This design was run with a modified .lib file in place of the original IHP SG13G2 PDK's. Gate delays, capacitances and power were changed (see the excerpt below), so these are not the results of the original IHP SG13G2. The PDK's .lef, .gds and wire RC files are unchanged.

==> src/rtl/alu_writeback_stage.sv <==
// Execute/writeback stage: 32-entry register file, R-type ALU, one-cycle result
// register with distance-1 forwarding, a seed-write port and a retire counter.
module alu_writeback_stage #(
   parameter int XLEN  = 32,
   parameter int NREGS = 32
) (
   input  logic            clk,
   input  logic            reset,
   input  logic            valid_in,
   input  logic [3:0]      alu_control,
   input  logic            regwrite_control,
   input  logic [4:0]      rs1,
   input  logic [4:0]      rs2,
   input  logic [4:0]      rd,
   input  logic            ld_en,
   input  logic [4:0]      ld_addr,
   input  logic [XLEN-1:0] ld_data,
   input  logic [4:0]      dbg_addr,
   output logic [XLEN-1:0] dbg_data,
   output logic            wb_valid,
   output logic [4:0]      wb_rd,
   output logic [XLEN-1:0] result_out,
   output logic            illegal,
   output logic [31:0]     retired
);

   localparam int SHW = $clog2(XLEN);

   typedef enum logic [3:0] {
      OP_ADD  = 4'd0,
      OP_SUB  = 4'd1,
      OP_SLL  = 4'd2,
      OP_SLT  = 4'd3,
      OP_SLTU = 4'd4,
      OP_XOR  = 4'd5,
      OP_SRL  = 4'd6,
      OP_SRA  = 4'd7,
      OP_OR   = 4'd8,
      OP_AND  = 4'd9
   } alu_op_e;

   logic [XLEN-1:0] regs [NREGS];
   logic [XLEN-1:0] opa, opb, alu_res;
   logic [SHW-1:0]  shamt;
   logic            op_illegal;

   // x0 wins over forwarding; wb_valid already implies wb_rd != 0.
   always_comb begin
      opa = '0;
      opb = '0;
      if (rs1 != '0) opa = (wb_valid && wb_rd == rs1) ? result_out : regs[rs1];
      if (rs2 != '0) opb = (wb_valid && wb_rd == rs2) ? result_out : regs[rs2];
   end

   assign shamt    = opb[SHW-1:0];
   assign dbg_data = (dbg_addr == '0) ? '0 : regs[dbg_addr];

   always_comb begin
      alu_res    = '0;
      op_illegal = 1'b0;
      case (alu_control)
         OP_ADD:  alu_res = opa + opb;
         OP_SUB:  alu_res = opa - opb;
         OP_SLL:  alu_res = opa << shamt;
         OP_SLT:  alu_res = {{(XLEN-1){1'b0}}, $signed(opa) < $signed(opb)};
         OP_SLTU: alu_res = {{(XLEN-1){1'b0}}, opa < opb};
         OP_XOR:  alu_res = opa ^ opb;
         OP_SRL:  alu_res = opa >> shamt;
         OP_SRA:  alu_res = $unsigned($signed(opa) >>> shamt);
         OP_OR:   alu_res = opa | opb;
         OP_AND:  alu_res = opa & opb;
         default: op_illegal = 1'b1;
      endcase
   end

   always_ff @(posedge clk) begin
      if (reset) begin
         for (int unsigned i = 0; i < NREGS; i++) regs[i] <= '0;
         result_out <= '0;
         wb_rd      <= '0;
         wb_valid   <= 1'b0;
         illegal    <= 1'b0;
         retired    <= '0;
      end else begin
         // Commit is written after the seed so it wins a same-address conflict.
         if (ld_en && ld_addr != '0) regs[ld_addr] <= ld_data;
         if (wb_valid) regs[wb_rd] <= result_out;
         if (valid_in) begin
            result_out <= alu_res;
            wb_rd      <= rd;
            wb_valid   <= regwrite_control && !op_illegal && (rd != '0);
            illegal    <= op_illegal;
            retired    <= retired + 32'd1;
         end else begin
            wb_valid <= 1'b0;
            illegal  <= 1'b0;
         end
      end
   end

endmodule
==> config.mk <==
export PLATFORM = ihp-sg13g2
export DESIGN_NAME = alu_writeback_stage
export DESIGN_NICKNAME = d
export VERILOG_FILES = /design/src/rtl/alu_writeback_stage.sv
export SDC_FILE = /design/constraint.sdc
export NUM_CORES = 2
export LEC_CHECK = 0
export BUFFER_PORTS_ARGS = -buffer_cell sg13g2_buf_2
export CORE_ASPECT_RATIO = 0.6
export CORE_MARGIN = 20
export CORE_UTILIZATION = 40
export CTS_CLUSTER_DIAMETER = 40
export DETAILED_ROUTE_END_ITERATION = 10
export LIB_FILES = /design/modified/sg13g2_stdcell_typ_1p20V_25C.lib
export PLACE_DENSITY = 0.63
export SLEW_MARGIN = 20
export SYNTH_ARGS = -nofsm -noshare
export SYNTH_HDL_FRONTEND = slang
export SYNTH_SLANG_ARGS = --single-unit
export TNS_END_PERCENT = 30
==> constraint.sdc <==
create_clock -name clk -period 7.2 [get_ports clk]
set_clock_uncertainty 0.05 [all_clocks]
set_input_delay 0.36 -clock clk [delete_from_list [all_inputs] [get_ports clk]]
set_output_delay 0.36 -clock clk [all_outputs]
set_load 0.02 [all_outputs]
==> ihp-sg13g2_excerpts/config.mk <==
# From ihp-sg13g2/config.mk (excerpt)
# The design's config.mk overrides what is set with ?=.
export DONT_USE_CELLS += \
sg13g2_lgcp_1 \
sg13g2_sighold \
sg13g2_slgcp_1 \
sg13g2_dfrbp_2
export IO_PLACER_V ?= Metal2
export IO_PLACER_H ?= Metal3
export CORE_MARGIN ?= 17.5
export PLACE_DENSITY ?= 0.65
export MIN_ROUTING_LAYER    ?= Metal2
export MAX_ROUTING_LAYER    ?= Metal5
==> ihp-sg13g2_excerpts/tech.lef <==
# From ihp-sg13g2/lef/sg13g2_tech.lef (excerpt)
LAYER Metal1
  TYPE ROUTING ;
  DIRECTION HORIZONTAL ;
  PITCH 0.42 ;
  WIDTH 0.16 ;
END Metal1
LAYER Metal2
  TYPE ROUTING ;
  DIRECTION VERTICAL ;
  PITCH 0.48 ;
  WIDTH 0.20 ;
END Metal2
LAYER Metal3
  TYPE ROUTING ;
  DIRECTION HORIZONTAL ;
  PITCH 0.42 ;
  WIDTH 0.20 ;
END Metal3
LAYER Metal4
  TYPE ROUTING ;
  DIRECTION VERTICAL ;
  PITCH 0.48 ;
  WIDTH 0.20 ;
END Metal4
LAYER Metal5
  TYPE ROUTING ;
  DIRECTION HORIZONTAL ;
  PITCH 0.42 ;
  WIDTH 0.20 ;
END Metal5
# From ihp-sg13g2/lef/sg13g2_stdcell.lef (excerpt)
SITE CoreSite
  CLASS CORE ;
  SIZE 0.48 BY 3.78 ;
END CoreSite
==> ihp-sg13g2_excerpts/setRC.tcl <==
# From ihp-sg13g2/setRC.tcl (excerpt)
# kohm/um and pF/um, for estimates until the routed wires are extracted.
set_layer_rc -layer Metal2 -resistance 2.53519E-03 -capacitance 1.69121E-04
set_layer_rc -layer Metal3 -resistance 1.54329E-03 -capacitance 1.82832E-04
set_layer_rc -layer Metal4 -resistance 6.31424E-04 -capacitance 1.66454E-04
set_layer_rc -layer Metal5 -resistance 6.84051E-04 -capacitance 8.57431E-05
set_wire_rc -signal -resistance 2.07259E-03 -capacitance 1.73072E-04
set_wire_rc -clock -resistance 2.48603E-03 -capacitance 1.44812E-04
==> ihp-sg13g2_excerpts/modified/cells.lib <==
/* modified .lib: these are not the original PDK's values */
/* An excerpt, not the whole library; the values are the modified ones that the flow read. Cells:
   for some kinds of gate, the type with the most total area after synthesis. Some cells of the
   worst setup path after layout are included. Delay tables are given for some arcs of that path,
   cut to the rows and columns near its slews and loads. Of an arc's conditions, only those that set
   its delay on the path are kept. The other tables are samples, cut to their first index points.
   Other cells, attributes and tables are omitted. */
/* /design/modified/sg13g2_stdcell_typ_1p20V_25C.lib (modified) */
library (sg13g2_stdcell_typ_1p20V_25C) {
  delay_model : table_lookup;
  capacitive_load_unit (1,pf);
  leakage_power_unit : "1pW";
  time_unit : "1ns";
  voltage_unit : "1V";
  nom_voltage : 1.2;
  power_lut_template (POWER_7x7ds1) {
    variable_1 : input_transition_time;
    variable_2 : total_output_net_capacitance;
  }
  lu_table_template (TIMING_DELAY_7x7ds1) {
    variable_1 : input_net_transition;
    variable_2 : total_output_net_capacitance;
  }
  power_lut_template (passive_POWER_7x1ds1) {
    variable_1 : input_transition_time;
  }
  cell (sg13g2_a21oi_1) {
    area : 9.072;
    cell_leakage_power : 112.187;
    pin (Y) {
      direction : "output";
      function : "!((A1*A2)+B1)";
      max_capacitance : 0.3;
    }
    pin (A1) {
      direction : "input";
      capacitance : 0.00283308;
    }
    pin (A2) {
      direction : "input";
      capacitance : 0.00286652;
    }
    pin (B1) {
      direction : "input";
      capacitance : 0.00270559;
    }
  }
  cell (sg13g2_a21oi_2) {
    area : 14.5152;
    pin (Y) {
      direction : "output";
      function : "!((A1*A2)+B1)";
      max_capacitance : 0.6;
      timing () {
        related_pin : "A2";
        timing_sense : negative_unate;
        timing_type : combinational;
        cell_fall (TIMING_DELAY_7x7ds1) {
          index_1 ("0.0966, 0.174");
          index_2 ("0.001, 0.0468");
          values ( \
            "0.0824406, 0.210374", \
            "0.103964, 0.249096" \
          );
        }
      }
    }
    pin (A1) {
      direction : "input";
      capacitance : 0.00546426;
    }
    pin (A2) {
      direction : "input";
      capacitance : 0.00571546;
    }
    pin (B1) {
      direction : "input";
      capacitance : 0.0053017;
    }
  }
  cell (sg13g2_a221oi_1) {
    area : 14.5152;
    pin (Y) {
      direction : "output";
      function : "!((A1*A2)+(B1*B2)+C1)";
      max_capacitance : 0.3;
      timing () {
        related_pin : "A1";
        timing_sense : negative_unate;
        timing_type : combinational;
        when : "(A2 * !B1 * !B2 * !C1)";
        cell_fall (TIMING_DELAY_7x7ds1) {
          index_1 ("0.174, 0.3294");
          index_2 ("0.001, 0.0234, 0.039");
          values ( \
            "0.134063, 0.278425, 0.360269", \
            "0.176777, 0.353428, 0.447011" \
          );
        }
      }
    }
    pin (A1) {
      direction : "input";
      capacitance : 0.00278856;
    }
    pin (A2) {
      direction : "input";
      capacitance : 0.00282232;
    }
    pin (B1) {
      direction : "input";
      capacitance : 0.00274906;
    }
    pin (B2) {
      direction : "input";
      capacitance : 0.00283935;
    }
    pin (C1) {
      direction : "input";
      capacitance : 0.00268455;
    }
  }
  cell (sg13g2_and2_1) {
    area : 9.072;
    cell_leakage_power : 93.5748;
    pin (X) {
      direction : "output";
      function : "(A*B)";
      max_capacitance : 0.3;
    }
    pin (A) {
      direction : "input";
      capacitance : 0.00183064;
    }
    pin (B) {
      direction : "input";
      capacitance : 0.00182601;
    }
  }
  cell (sg13g2_and4_1) {
    area : 14.5152;
    pin (X) {
      direction : "output";
      function : "(A*B*C*D)";
      max_capacitance : 0.3;
      timing () {
        related_pin : "A";
        timing_sense : positive_unate;
        timing_type : combinational;
        cell_fall (TIMING_DELAY_7x7ds1) {
          index_1 ("0.174, 0.3294, 0.6408");
          index_2 ("0.001, 0.0234");
          values ( \
            "0.179369, 0.267822", \
            "0.226515, 0.321627", \
            "0.287519, 0.394777" \
          );
        }
      }
    }
    pin (A) {
      direction : "input";
      capacitance : 0.00170623;
    }
    pin (B) {
      direction : "input";
      capacitance : 0.00179697;
    }
    pin (C) {
      direction : "input";
      capacitance : 0.00179366;
    }
    pin (D) {
      direction : "input";
      capacitance : 0.00179939;
    }
  }
  cell (sg13g2_buf_1) {
    area : 7.2576;
    cell_leakage_power : 72.8092;
    pin (X) {
      direction : "output";
      function : "A";
      max_capacitance : 0.3;
    }
    pin (A) {
      direction : "input";
      capacitance : 0.0024671;
    }
  }
  cell (sg13g2_buf_2) {
    area : 9.072;
    pin (X) {
      direction : "output";
      function : "A";
      max_capacitance : 0.6;
      timing () {
        related_pin : "A";
        timing_sense : positive_unate;
        timing_type : combinational;
        cell_fall (TIMING_DELAY_7x7ds1) {
          index_1 ("0.0186, 0.0966");
          index_2 ("0.001, 0.0468, 0.078");
          values ( \
            "0.0818039, 0.164241, 0.211326", \
            "0.13042, 0.2146, 0.261798" \
          );
        }
      }
    }
    pin (A) {
      direction : "input";
      capacitance : 0.00285499;
    }
  }
  cell (sg13g2_dfrbpq_1) {
    area : 48.9888;
    cell_leakage_power : 541.147;
    pin (Q) {
      direction : "output";
      function : "IQ";
      max_capacitance : 0.3;
      timing () {
        related_pin : "CLK";
        timing_sense : non_unate;
        timing_type : rising_edge;
        cell_rise (TIMING_DELAY_7x7ds1) {
          index_1 ("0.0186, 0.0966, 0.174");
          index_2 ("0.001, 0.0234, 0.039");
          values ( \
            "0.204769, 0.290238, 0.346982", \
            "0.253987, 0.34021, 0.397106", \
            "0.287613, 0.373677, 0.430559" \
          );
        }
      }
    }
    pin (CLK) {
      direction : "input";
      capacitance : 0.00213265;
      internal_power () {
        rise_power (passive_POWER_7x1ds1) {
          index_1 ("0.0186, 0.0966");
          values ( \
            "0.0174539, 0.0168436" \
          );
        }
      }
    }
    pin (D) {
      direction : "input";
      capacitance : 0.00109311;
    }
    pin (RESET_B) {
      direction : "input";
      capacitance : 0.00391673;
    }
    ff (IQ,IQN) {
      clear : "RESET_B'";
      clocked_on : "CLK";
      next_state : "D";
    }
  }
  cell (sg13g2_inv_1) {
    area : 5.4432;
    cell_leakage_power : 47.8824;
    pin (Y) {
      direction : "output";
      function : "!(A)";
      max_capacitance : 0.3;
      timing () {
        related_pin : "A";
        timing_sense : negative_unate;
        timing_type : combinational;
        cell_rise (TIMING_DELAY_7x7ds1) {
          index_1 ("0.0186, 0.0966");
          index_2 ("0.001, 0.0234, 0.039");
          values ( \
            "0.0211816, 0.0874438, 0.131981", \
            "0.0410284, 0.1312, 0.177512" \
          );
        }
      }
    }
    pin (A) {
      direction : "input";
      capacitance : 0.0025807;
    }
  }
  cell (sg13g2_mux4_1) {
    area : 38.1024;
    cell_leakage_power : 395.229;
    pin (X) {
      direction : "output";
      function : "(A0*(!S0*!S1))+(A1*(S0*!S1))+(A2*(!S0*S1))+(A3*(S0*S1))";
      max_capacitance : 0.3;
      timing () {
        related_pin : "A0";
        timing_sense : positive_unate;
        timing_type : combinational;
        cell_rise (TIMING_DELAY_7x7ds1) {
          index_1 ("0.0186, 0.0966");
          index_2 ("0.001, 0.0234, 0.039");
          values ( \
            "0.169116, 0.267125, 0.322435", \
            "0.209649, 0.307823, 0.363154" \
          );
        }
      }
      internal_power () {
        related_pin : "S1";
        rise_power (POWER_7x7ds1) {
          index_1 ("0.0186, 0.0966, 0.174");
          index_2 ("0.001, 0.0234, 0.039");
          values ( \
            "0.00832885, 0.00866395, 0.00871513", \
            "0.00865745, 0.00906334, 0.00909", \
            "0.00896204, 0.00926903, 0.00934967" \
          );
        }
      }
    }
    pin (A0) {
      direction : "input";
      capacitance : 0.00230939;
    }
    pin (A1) {
      direction : "input";
      capacitance : 0.00229058;
    }
    pin (A2) {
      direction : "input";
      capacitance : 0.00230827;
    }
    pin (A3) {
      direction : "input";
      capacitance : 0.00235953;
    }
    pin (S0) {
      direction : "input";
      capacitance : 0.00684649;
    }
    pin (S1) {
      direction : "input";
      capacitance : 0.00416498;
    }
  }
  cell (sg13g2_nand2_1) {
    area : 7.2576;
    cell_leakage_power : 78.8082;
    pin (Y) {
      direction : "output";
      function : "!(A*B)";
      max_capacitance : 0.3;
      timing () {
        related_pin : "A";
        timing_sense : negative_unate;
        timing_type : combinational;
        cell_rise (TIMING_DELAY_7x7ds1) {
          index_1 ("0.0186, 0.0966, 0.174");
          index_2 ("0.001, 0.0234");
          values ( \
            "0.0222636, 0.0851231", \
            "0.0428315, 0.126923", \
            "0.0530957, 0.160042" \
          );
        }
      }
    }
    pin (A) {
      direction : "input";
      capacitance : 0.00294365;
    }
    pin (B) {
      direction : "input";
      capacitance : 0.00303768;
    }
  }
  cell (sg13g2_nor3_1) {
    area : 9.072;
    cell_leakage_power : 104.593;
    pin (Y) {
      direction : "output";
      function : "!(A+B+C)";
      max_capacitance : 0.3;
    }
    pin (A) {
      direction : "input";
      capacitance : 0.00249911;
    }
    pin (B) {
      direction : "input";
      capacitance : 0.00250848;
    }
    pin (C) {
      direction : "input";
      capacitance : 0.00240597;
    }
  }
  cell (sg13g2_nor4_2) {
    area : 21.7728;
    pin (Y) {
      direction : "output";
      function : "!(A+B+C+D)";
      max_capacitance : 0.6;
      timing () {
        related_pin : "A";
        timing_sense : negative_unate;
        timing_type : combinational;
        cell_rise (TIMING_DELAY_7x7ds1) {
          index_1 ("0.0186, 0.0966, 0.174, 0.3294");
          index_2 ("0.001, 0.0468, 0.078");
          values ( \
            "0.187935, 0.652533, 0.964135", \
            "0.230955, 0.696483, 1.0092", \
            "0.259101, 0.729495, 1.04257", \
            "0.297334, 0.787496, 1.1016" \
          );
        }
      }
    }
    pin (A) {
      direction : "input";
      capacitance : 0.00477987;
    }
    pin (B) {
      direction : "input";
      capacitance : 0.00474524;
    }
    pin (C) {
      direction : "input";
      capacitance : 0.00470781;
    }
    pin (D) {
      direction : "input";
      capacitance : 0.0045932;
    }
  }
  cell (sg13g2_o21ai_1) {
    area : 9.072;
    cell_leakage_power : 162.099;
    pin (Y) {
      direction : "output";
      function : "!((A1+A2)*B1)";
      max_capacitance : 0.3;
      timing () {
        related_pin : "A2";
        timing_sense : negative_unate;
        timing_type : combinational;
        cell_rise (TIMING_DELAY_7x7ds1) {
          index_1 ("0.0186, 0.0966, 0.174");
          index_2 ("0.001, 0.0234");
          values ( \
            "0.0994225, 0.367819", \
            "0.149426, 0.428386", \
            "0.184521, 0.487552" \
          );
        }
      }
      internal_power () {
        related_pin : "B1";
        rise_power (POWER_7x7ds1) {
          index_1 ("0.0186, 0.0966");
          index_2 ("0.001, 0.0234");
          values ( \
            "0.00281361, 0.00366683", \
            "0.00255881, 0.0032747" \
          );
        }
      }
    }
    pin (A1) {
      direction : "input";
      capacitance : 0.00354013;
    }
    pin (A2) {
      direction : "input";
      capacitance : 0.00350763;
    }
    pin (B1) {
      direction : "input";
      capacitance : 0.00337011;
    }
  }
  cell (sg13g2_or2_1) {
    area : 9.072;
    cell_leakage_power : 111.448;
    pin (X) {
      direction : "output";
      function : "(A+B)";
      max_capacitance : 0.3;
      timing () {
        related_pin : "A";
        timing_sense : positive_unate;
        timing_type : combinational;
        cell_rise (TIMING_DELAY_7x7ds1) {
          index_1 ("0.0186, 0.0966");
          index_2 ("0.001, 0.0234");
          values ( \
            "0.0563667, 0.122341", \
            "0.0935304, 0.160028" \
          );
        }
      }
    }
    pin (A) {
      direction : "input";
      capacitance : 0.00207375;
    }
    pin (B) {
      direction : "input";
      capacitance : 0.00192958;
    }
  }
  cell (sg13g2_tiehi) {
    area : 7.2576;
    cell_leakage_power : 58.6468;
    pin (L_HI) {
      direction : "output";
      function : "1";
    }
  }
  cell (sg13g2_xnor2_1) {
    area : 14.5152;
    cell_leakage_power : 136.337;
    pin (Y) {
      direction : "output";
      function : "!(A^B)";
      max_capacitance : 0.3;
      timing () {
        related_pin : "A";
        timing_sense : positive_unate;
        timing_type : combinational;
        when : "B";
        cell_rise (TIMING_DELAY_7x7ds1) {
          index_1 ("0.0966, 0.174");
          index_2 ("0.001, 0.0234");
          values ( \
            "0.12677, 0.210905", \
            "0.152628, 0.238118" \
          );
        }
      }
    }
    pin (A) {
      direction : "input";
      capacitance : 0.00416012;
    }
    pin (B) {
      direction : "input";
      capacitance : 0.00376535;
    }
  }
}
(results with the modified .lib)
## Yosys cells after proc, flatten, opt, wreduce, memory -nomap -nowiden

Memories as Yosys holds them, arrays and structs flattened.
Cells that the tools add are included.

| storage, ports and cells | value |
|---|---|
| flip-flop bits (word level) | 71 |
| bits in writable memories | 1024 |
| input bits | 66 |
| output and inout port bits | 103 |
| word-level logic and storage cells | 65 |
| memories kept | 1 |

Memory list:

| name | depth | bits a word | rd ports | clocked after memory_dff | write ports | line | text |
|---|---|---|---|---|---|---|---|
| regs | 32 | 32 | 3 | 0 | 32 | 42 | `logic [XLEN-1:0] regs [NREGS];` |

| cells by class | value |
|---|---|
| add/subtract/negate cells | 3 |
| $lt $le $gt $ge | 2 |
| eq/ne operators | 11 |
| shift-type cells | 3 |
| mux-type cells | 21 |
| bitwise operators | 4 |
| reduce and logical (&&, ||, !) cells | 15 |

Operator list:

| cell | number |
|---|---|
| $pmux 32 s10 | 1 |
| $mux 32 | 7 |
| $lt 32x32->1 | 2 |
| $reduce_or 32->1 | 2 |
| $add 32x1->32 const B | 1 |
| $add 32x32->32 | 1 |
| $and 32x32->32 | 1 |
| $or 32x32->32 | 1 |
| $shl 32x5->32 | 1 |
| $shr 32x5->32 | 1 |
| $sshr 32x5->32 | 1 |
| $sub 32x32->32 | 1 |
| $xor 32x32->32 | 1 |
| $reduce_bool 5->1 | 4 |
| $eq 4x3->1 const B | 4 |
| $mux 1 | 11 |
| $eq 5x5->1 | 2 |
| $mux 5 | 2 |
| $reduce_or 10->1 | 1 |
| $eq 4x2->1 const B | 2 |
| $eq 4x4->1 const B | 2 |
| $logic_and 1x1->1 | 5 |
| $logic_not 5->1 | 1 |
| $eq 4x1->1 const B | 1 |
| other kinds (3) | 3 |

## Depth between registers and ports, before layout

| logic depth | value |
|---|---|
| depth after elaboration | 7 |
| mapped depth | 32 |
| gate-level depth less buffers | 20 |

## Worst setup path after synthesis

No wires, ideal clock.

| timing | value |
|---|---|
| kind | in2reg |
| start | in rs1[2] |
| end | reg result_out[28] |
| setup time | 0.173 ns |
| data arrival time | 4.481 ns |
| data required time | 6.977 ns |
| slack | 2.496 ns |
| stages | 27 |
| path buffers | 7 |
| cells stage by stage | buf_16 -> xor2_1 -> nor4_2 -> buf_8 -> and2_2 -> buf_8 -> nor4_1 -> a21o_1 -> buf_8 -> o21ai_1 -> a221oi_1 -> o21ai_1 -> a21o_2 -> buf_8 -> a21oi_2 -> a221oi_1 -> buf_4 -> o21ai_1 -> and4_1 -> buf_4 -> nor4_2 -> nor3_2 -> a21o_1 -> o21ai_1 -> xnor2_1 -> a21oi_2 -> nor2_2 |

| between the ends | value |
|---|---|
| word-level cells in the longest chain between the ends | 6 |
| elaborated cells on any way between the ends | 15 |
| classes of those cells | add/sub: 2; eq/ne: 1; shift: 3; mux: 3; bitwise: 3; reduce/logical: 2; memory: 1 |

Ends and longest elaborated chain:

| what | line | text |
|---|---|---|
| from (decl) | 12 | `input logic [4:0] rs1,` |
| branches (longest 3 deep; another with $mem_v2 32x32) | - |  |
| $mux 32 * | 51 | `if (rs1 != '0) opa = (wb_valid && wb_rd == rs1) ? result_out : regs[rs1];` |
| $sub 32x32->32 (tied with other cells) | 63 | `OP_SUB: alu_res = opa - opb;` |
| $pmux 32 s10 * | 61 | `case (alu_control)` |
| to (signal assigned) | 89 | `result_out <= alu_res;` |
| to (decl) | 22 | `output logic [XLEN-1:0] result_out,` |

Every way passes the cells marked *.
A chain may end at the register's enable or synchronous reset.

## Final worst setup path

| timing | value |
|---|---|
| start | in rs1[4] |
| end | reg result_out[28] |

The elaborated chain is that of the path after synthesis.

## The excerpt's cells in the synthesized netlist

Cells by type:

| library cell | number | area of all instances (sq um) |
|---|---|---|
| dfrbpq_1 | 1095 | 53642.7 |
| mux4_1 | 697 | 26557.4 |
| o21ai_1 | 1242 | 11267.4 |
| a21oi_1 | 1232 | 11176.7 |
| nand2_1 | 1525 | 11067.8 |
| nor3_1 | 993 | 9008.5 |
| buf_1 | 1127 | 8179.3 |
| inv_1 | 981 | 5339.8 |
| a221oi_1 | 154 | 2235.3 |
| buf_2 | 110 | 997.9 |
| xnor2_1 | 55 | 798.3 |
| and2_1 | 62 | 562.5 |
| or2_1 | 38 | 344.7 |
| nor4_2 | 8 | 174.2 |
| a21oi_2 | 8 | 116.1 |
| and4_1 | 7 | 101.6 |
| tiehi | 1 | 7.3 |
| other types (26) | 1730 | 21477.8 |
| all cells | 11065 | 163055.4 |

## Slew, load and delay along the final worst setup path

Extracted parasitics: loads include the wires, and delays are computed at the effective capacitance, not at the whole load.

| start of the path | value |
|---|---|
| kind | in2reg |
| arrival at the input port | 0.3600 ns |

Arcs:

| library cell | pins | transitions | input wire delay (ns) | input slew (ns) | output load (pF) | cell delay (ns) | arrival at the output (ns) |
|---|---|---|---|---|---|---|---|
| buf_2 | A to X | fall to fall | 0.0004 | 0.0009 | 0.0559 | 0.1653 | 0.5257 |
| buf_1 | A to X | fall to fall | 0.0029 | 0.1264 | 0.0525 | 0.2874 | 0.8160 |
| nor2b_1 | A to Y | fall to rise | 0.0003 | 0.2243 | 0.0541 | 0.7379 | 1.5542 |
| o21ai_1 | B1 to Y | rise to fall | 0.0053 | 0.7778 | 0.0038 | 0.2214 | 1.7809 |
| nor4_1 | D to Y | fall to rise | 0.0000 | 0.2178 | 0.0593 | 1.4049 | 3.1859 |
| nor4_1 | B to Y | rise to fall | 0.0059 | 1.7118 | 0.0073 | 0.4754 | 3.6672 |
| a21o_1 | A2 to X | fall to fall | 0.0001 | 0.4331 | 0.0163 | 0.2994 | 3.9666 |
| o21ai_1 | A2 to Y | fall to rise | 0.0003 | 0.0953 | 0.0082 | 0.2378 | 4.2047 |
| a221oi_1 | A1 to Y | rise to fall | 0.0001 | 0.2103 | 0.0127 | 0.2231 | 4.4279 |
| o21ai_1 | A1 to Y | fall to rise | 0.0002 | 0.1967 | 0.0099 | 0.3168 | 4.7449 |
| a21o_2 | A1 to X | rise to rise | 0.0001 | 0.2428 | 0.0382 | 0.2810 | 5.0260 |
| a21oi_2 | A1 to Y | rise to fall | 0.0010 | 0.1149 | 0.0085 | 0.1041 | 5.1312 |
| a221oi_1 | B2 to Y | fall to rise | 0.0001 | 0.0857 | 0.0222 | 0.3868 | 5.5180 |
| o21ai_1 | A2 to Y | rise to fall | 0.0005 | 0.4005 | 0.0140 | 0.3232 | 5.8418 |
| and4_1 | A to X | fall to fall | 0.0003 | 0.2483 | 0.0219 | 0.2873 | 6.1293 |
| nor4_2 | A to Y | fall to rise | 0.0003 | 0.1203 | 0.0063 | 0.2937 | 6.4233 |
| nor3_2 | A to Y | rise to fall | 0.0001 | 0.2033 | 0.0270 | 0.2256 | 6.6490 |
| a21o_1 | A2 to X | fall to fall | 0.0007 | 0.1520 | 0.0116 | 0.2144 | 6.8641 |
| o21ai_1 | A2 to Y | fall to rise | 0.0001 | 0.0636 | 0.0047 | 0.1732 | 7.0374 |
| xnor2_1 | A to Y | rise to rise | 0.0000 | 0.1608 | 0.0070 | 0.1709 | 7.2083 |
| a21oi_2 | A2 to Y | rise to fall | 0.0001 | 0.1240 | 0.0107 | 0.1183 | 7.3267 |
| nor2_2 | A to Y | fall to rise | 0.0002 | 0.1232 | 0.0028 | 0.1236 | 7.4504 |

| end of the path | value |
|---|---|
| data arrival time | 7.4505 ns |
| data required time | 7.5693 ns |
| slack | 0.1188 ns |

(results with the modified .lib)
==> results.sh <==
export IMPL_nWellTaps=0
export IMPL_most_numerous_cell_in_the_yosys_netlist="sg13g2_nand2_1"
export IMPL_multiInputGateArea_um2=90300
export IMPL_die_area_um2=462000
export IMPL_achievable_frequency_mhz=141
export IMPL_drtPass1Iterations=5
export IMPL_timing_critical_path_to_type="flop"
export IMPL_register_area_um2=53600
export IMPL_wirelength_mm=640
export IMPL_cts_tree="built"
export IMPL_die_height_um=535
export IMPL_ctsHtreeMaxLevel=5
export IMPL_relSlewSlack_pct=19.8
export IMPL_timing_hold_worst_class="in2reg"
export IMPL_synth_yosys_seq_area_share_pct=32.9
export IMPL_grt_first_pass_wirelength_mm=859
export IMPL_tns_ps=0
export IMPL_failed_checks="fanout limit"
export IMPL_horiz_die_dim_um=864
export IMPL_groute_usage_overall_pct=17.0
export IMPL_layout_worst_path_cycle_share_pct=98.3
export IMPL_vias_after_detailed_routing=96971
export IMPL_worstMarginPinSlew_ps=2010
export IMPL_yosysWarnings=1
export IMPL_numCtsBuffers=247
export IMPL_overflow=0
export IMPL_netlist_top_cell_by_area="sg13g2_dfrbpq_1"
export IMPL_final_net_count=13027
export IMPL_synth_top_cell_area_share_pct=32.9
export IMPL_worstRegToRegCells=20
export IMPL_drtAntennaViolNets=0
export IMPL_port_buffers=168
export IMPL_std_cell_rows=130
export IMPL_design_portCount=169
export IMPL_unrepaired_setup_endpoints_after_global_routing="false"
export IMPL_grt_max_degree=9
export IMPL_routed_via_density=7.37
export IMPL_final_max_slew_violation_count=0
export IMPL_ir_drop_mv=6.50
export IMPL_number_of_global_route_vias_before_repair=90187
export IMPL_avgRoutedWirePerCell_um=48.7
export IMPL_final_min_clock_period_ps=7080
export IMPL_syn_mean_instance_area_um2=14.7
export IMPL_synthFlopType="sg13g2_dfrbpq_1"
export IMPL_power_per_cell_area_nw_per_um2=139
export IMPL_post_cts_setup_buffers=0
export IMPL_setup_violations_final=0
export IMPL_hold_path_depth=3
export IMPL_start_kind="primary input"
export IMPL_ys_ff_latch=1095
export IMPL_cts_sink_count=1095
export IMPL_drt_first_iter_violations=10379
export IMPL_synthesis_area_um2=163000
export IMPL_worst_setup_path_type="in2reg"
export IMPL_worst_endpoint_required_time_ps=7570
export IMPL_place_congestion=0.657
export IMPL_areaGrowthSynthToFinish_pct=14.7
export IMPL_cts_repair_resize_count=0
export IMPL_post_synth_num_cell_types=43
export IMPL_synth_cells=11065
export IMPL_initial_core_util_pct=40.3
export IMPL_fill_cells=24151
export IMPL_core_um2=405000
export IMPL_pre_cts_ws_ps=-726
export IMPL_antenna_found_initial=11
export IMPL_clk_pin_slew_ps=30
export IMPL_clk_latency_ps=620
export IMPL_detail_route_drc_violations=0
export IMPL_finalPower_mw=25.9
export IMPL_cp_data_arrival_time_ps=7450
export IMPL_drv_fanout=3
export IMPL_hpwl_mm=524
export IMPL_outcome="finished, violations left"
export IMPL_timing_final_ws_setup_ps=119
export IMPL_leak_nw=14400
export IMPL_ctsLongestPathBuffers=4
export IMPL_synthTopCellsByArea="sg13g2_dfrbpq_1, sg13g2_mux4_1, sg13g2_o21ai_1"
export IMPL_max_cap_violations=0
export IMPL_synth_top_cells_by_count="sg13g2_nand2_1, sg13g2_o21ai_1, sg13g2_a21oi_1, sg13g2_buf_1, sg13g2_dfrbpq_1"
export IMPL_hold_violations=0
export IMPL_path_max_fanout=5
export IMPL_proportion_of_layout_cells_with_a_drive_suffix_above_1_pct=5.92
export IMPL_clockRootBuffer="sg13g2_buf_16"
[logic make-up after synthesis]
logic type | after synthesis | share of synthesized area (%)
flops | 1095 | 32.9
mux | 1036 | 20.1
compound gates | 2897 | 17.0
xor+xnor | 90 | 0.801
simple gates | 3503 | 17.5
other cells | 1 | 0.00445
buf+inv | 2443 | 11.7
[area by class of cell]
class	instances	area share (%)
Inverter	984	2.87
Tie cell	1095	4.25
Clock buffer	360	7.16
Clock inverter	65	0.293
Sequential cell	1095	28.7
Antenna cell	12	0.0349
Multi-Input combinational cell	7526	48.3
Timing Repair Buffer	2012	8.42
[critical path: stages]
cell	delay [ps]
sg13g2_buf_2	170
sg13g2_buf_1	290
sg13g2_nor2b_1	740
sg13g2_o21ai_1	220
sg13g2_nor4_1	1400
sg13g2_nor4_1	480
sg13g2_a21o_1	300
sg13g2_o21ai_1	240
sg13g2_a221oi_1	220
sg13g2_o21ai_1	320
sg13g2_a21o_2	280
sg13g2_a21oi_2	100
sg13g2_a221oi_1	390
sg13g2_o21ai_1	320
sg13g2_and4_1	290
sg13g2_nor4_2	290
sg13g2_nor3_2	230
sg13g2_a21o_1	210
sg13g2_o21ai_1	170
sg13g2_xnor2_1	170
sg13g2_a21oi_2	120
sg13g2_nor2_2	120
[flip-flops by register name, summed over array words and instances (netlist names)]
signal	count
result_out	32
retired	32
regs	1024
wb_rd	5
wb_valid	1
illegal	1
[what timing repair did]
action                     CTS  global route
setup endpoints to repair    0             0
hold endpoints to repair   106             0
hold buffers                35             0
[power by group]
group | internal [mW] | switching (mW)
logic | 0.947 | 1.21
clock network | 8.03 | 2.58
registers | 13.1 | 0.0574
[per-layer routing]
metal / wire, um / track usage [%]
Metal2: 225000 / 30.9
Metal5: 35300 / 2.95
Metal3: 322000 / 31.9
Metal4: 57800 / 1.75
[placed cells by master (no fill, tap or decap), types with 8 or more instances in the layout]
master	count
sg13g2_nor4_1	28
sg13g2_mux4_1	697
sg13g2_mux2_1	339
sg13g2_nor2b_1	41
sg13g2_antennanp	12
sg13g2_nor3_1	993
sg13g2_a21oi_1	1232
sg13g2_buf_4	74
sg13g2_nand3_1	108
sg13g2_buf_8	24
sg13g2_and2_1	62
sg13g2_tiehi	1095
sg13g2_dfrbpq_1	1095
sg13g2_nand2b_1	69
sg13g2_xnor2_1	55
sg13g2_dlygate4sd3_1	35
sg13g2_buf_1	1681
sg13g2_a221oi_1	154
sg13g2_or2_1	38
sg13g2_a21o_1	39
sg13g2_or3_1	10
sg13g2_inv_1	981
sg13g2_nand2_1	1525
sg13g2_nand4_1	39
sg13g2_nor2_1	516
sg13g2_and3_1	12
sg13g2_nor4_2	8
sg13g2_inv_2	47
sg13g2_o21ai_1	1242
sg13g2_a21oi_2	8
sg13g2_buf_16	266
sg13g2_a22oi_1	221
sg13g2_xor2_1	35
sg13g2_nor2_2	21
sg13g2_inv_4	21
sg13g2_buf_2	292
[worst paths after layout]
| kind | startpoint | to | slack [ps] |
|---|---|---|---|
| max | rs1[4] | result_out[28]$_SDFFE_PP0P_ | 120 |
| min | ld_data[7] | regs[12][7]$_DFFE_PP_ | 160 |
| max reg2reg | regs[11][0]$_DFFE_PP_ | result_out[28]$_SDFFE_PP0P_ | 620 |
| min reg2reg | retired[8]$_SDFFE_PP0P_ | retired[8]$_SDFFE_PP0P_ | 400 |
[through the flow]
step	util [%]	instances	hold slack, ps	area [um^2]
2_1_floorplan	-	12159	335	171000
3_3_place_gp	42.6	12677	372	172000
3_5_place_dp	42.6	12677	386	172000
4_1_cts	46.2	13137	0.757	187000
5_1_grt	46.2	13142	18.4	187000
6_report	46.2	13149	161	187000
(Power assumes the default switching activity.)
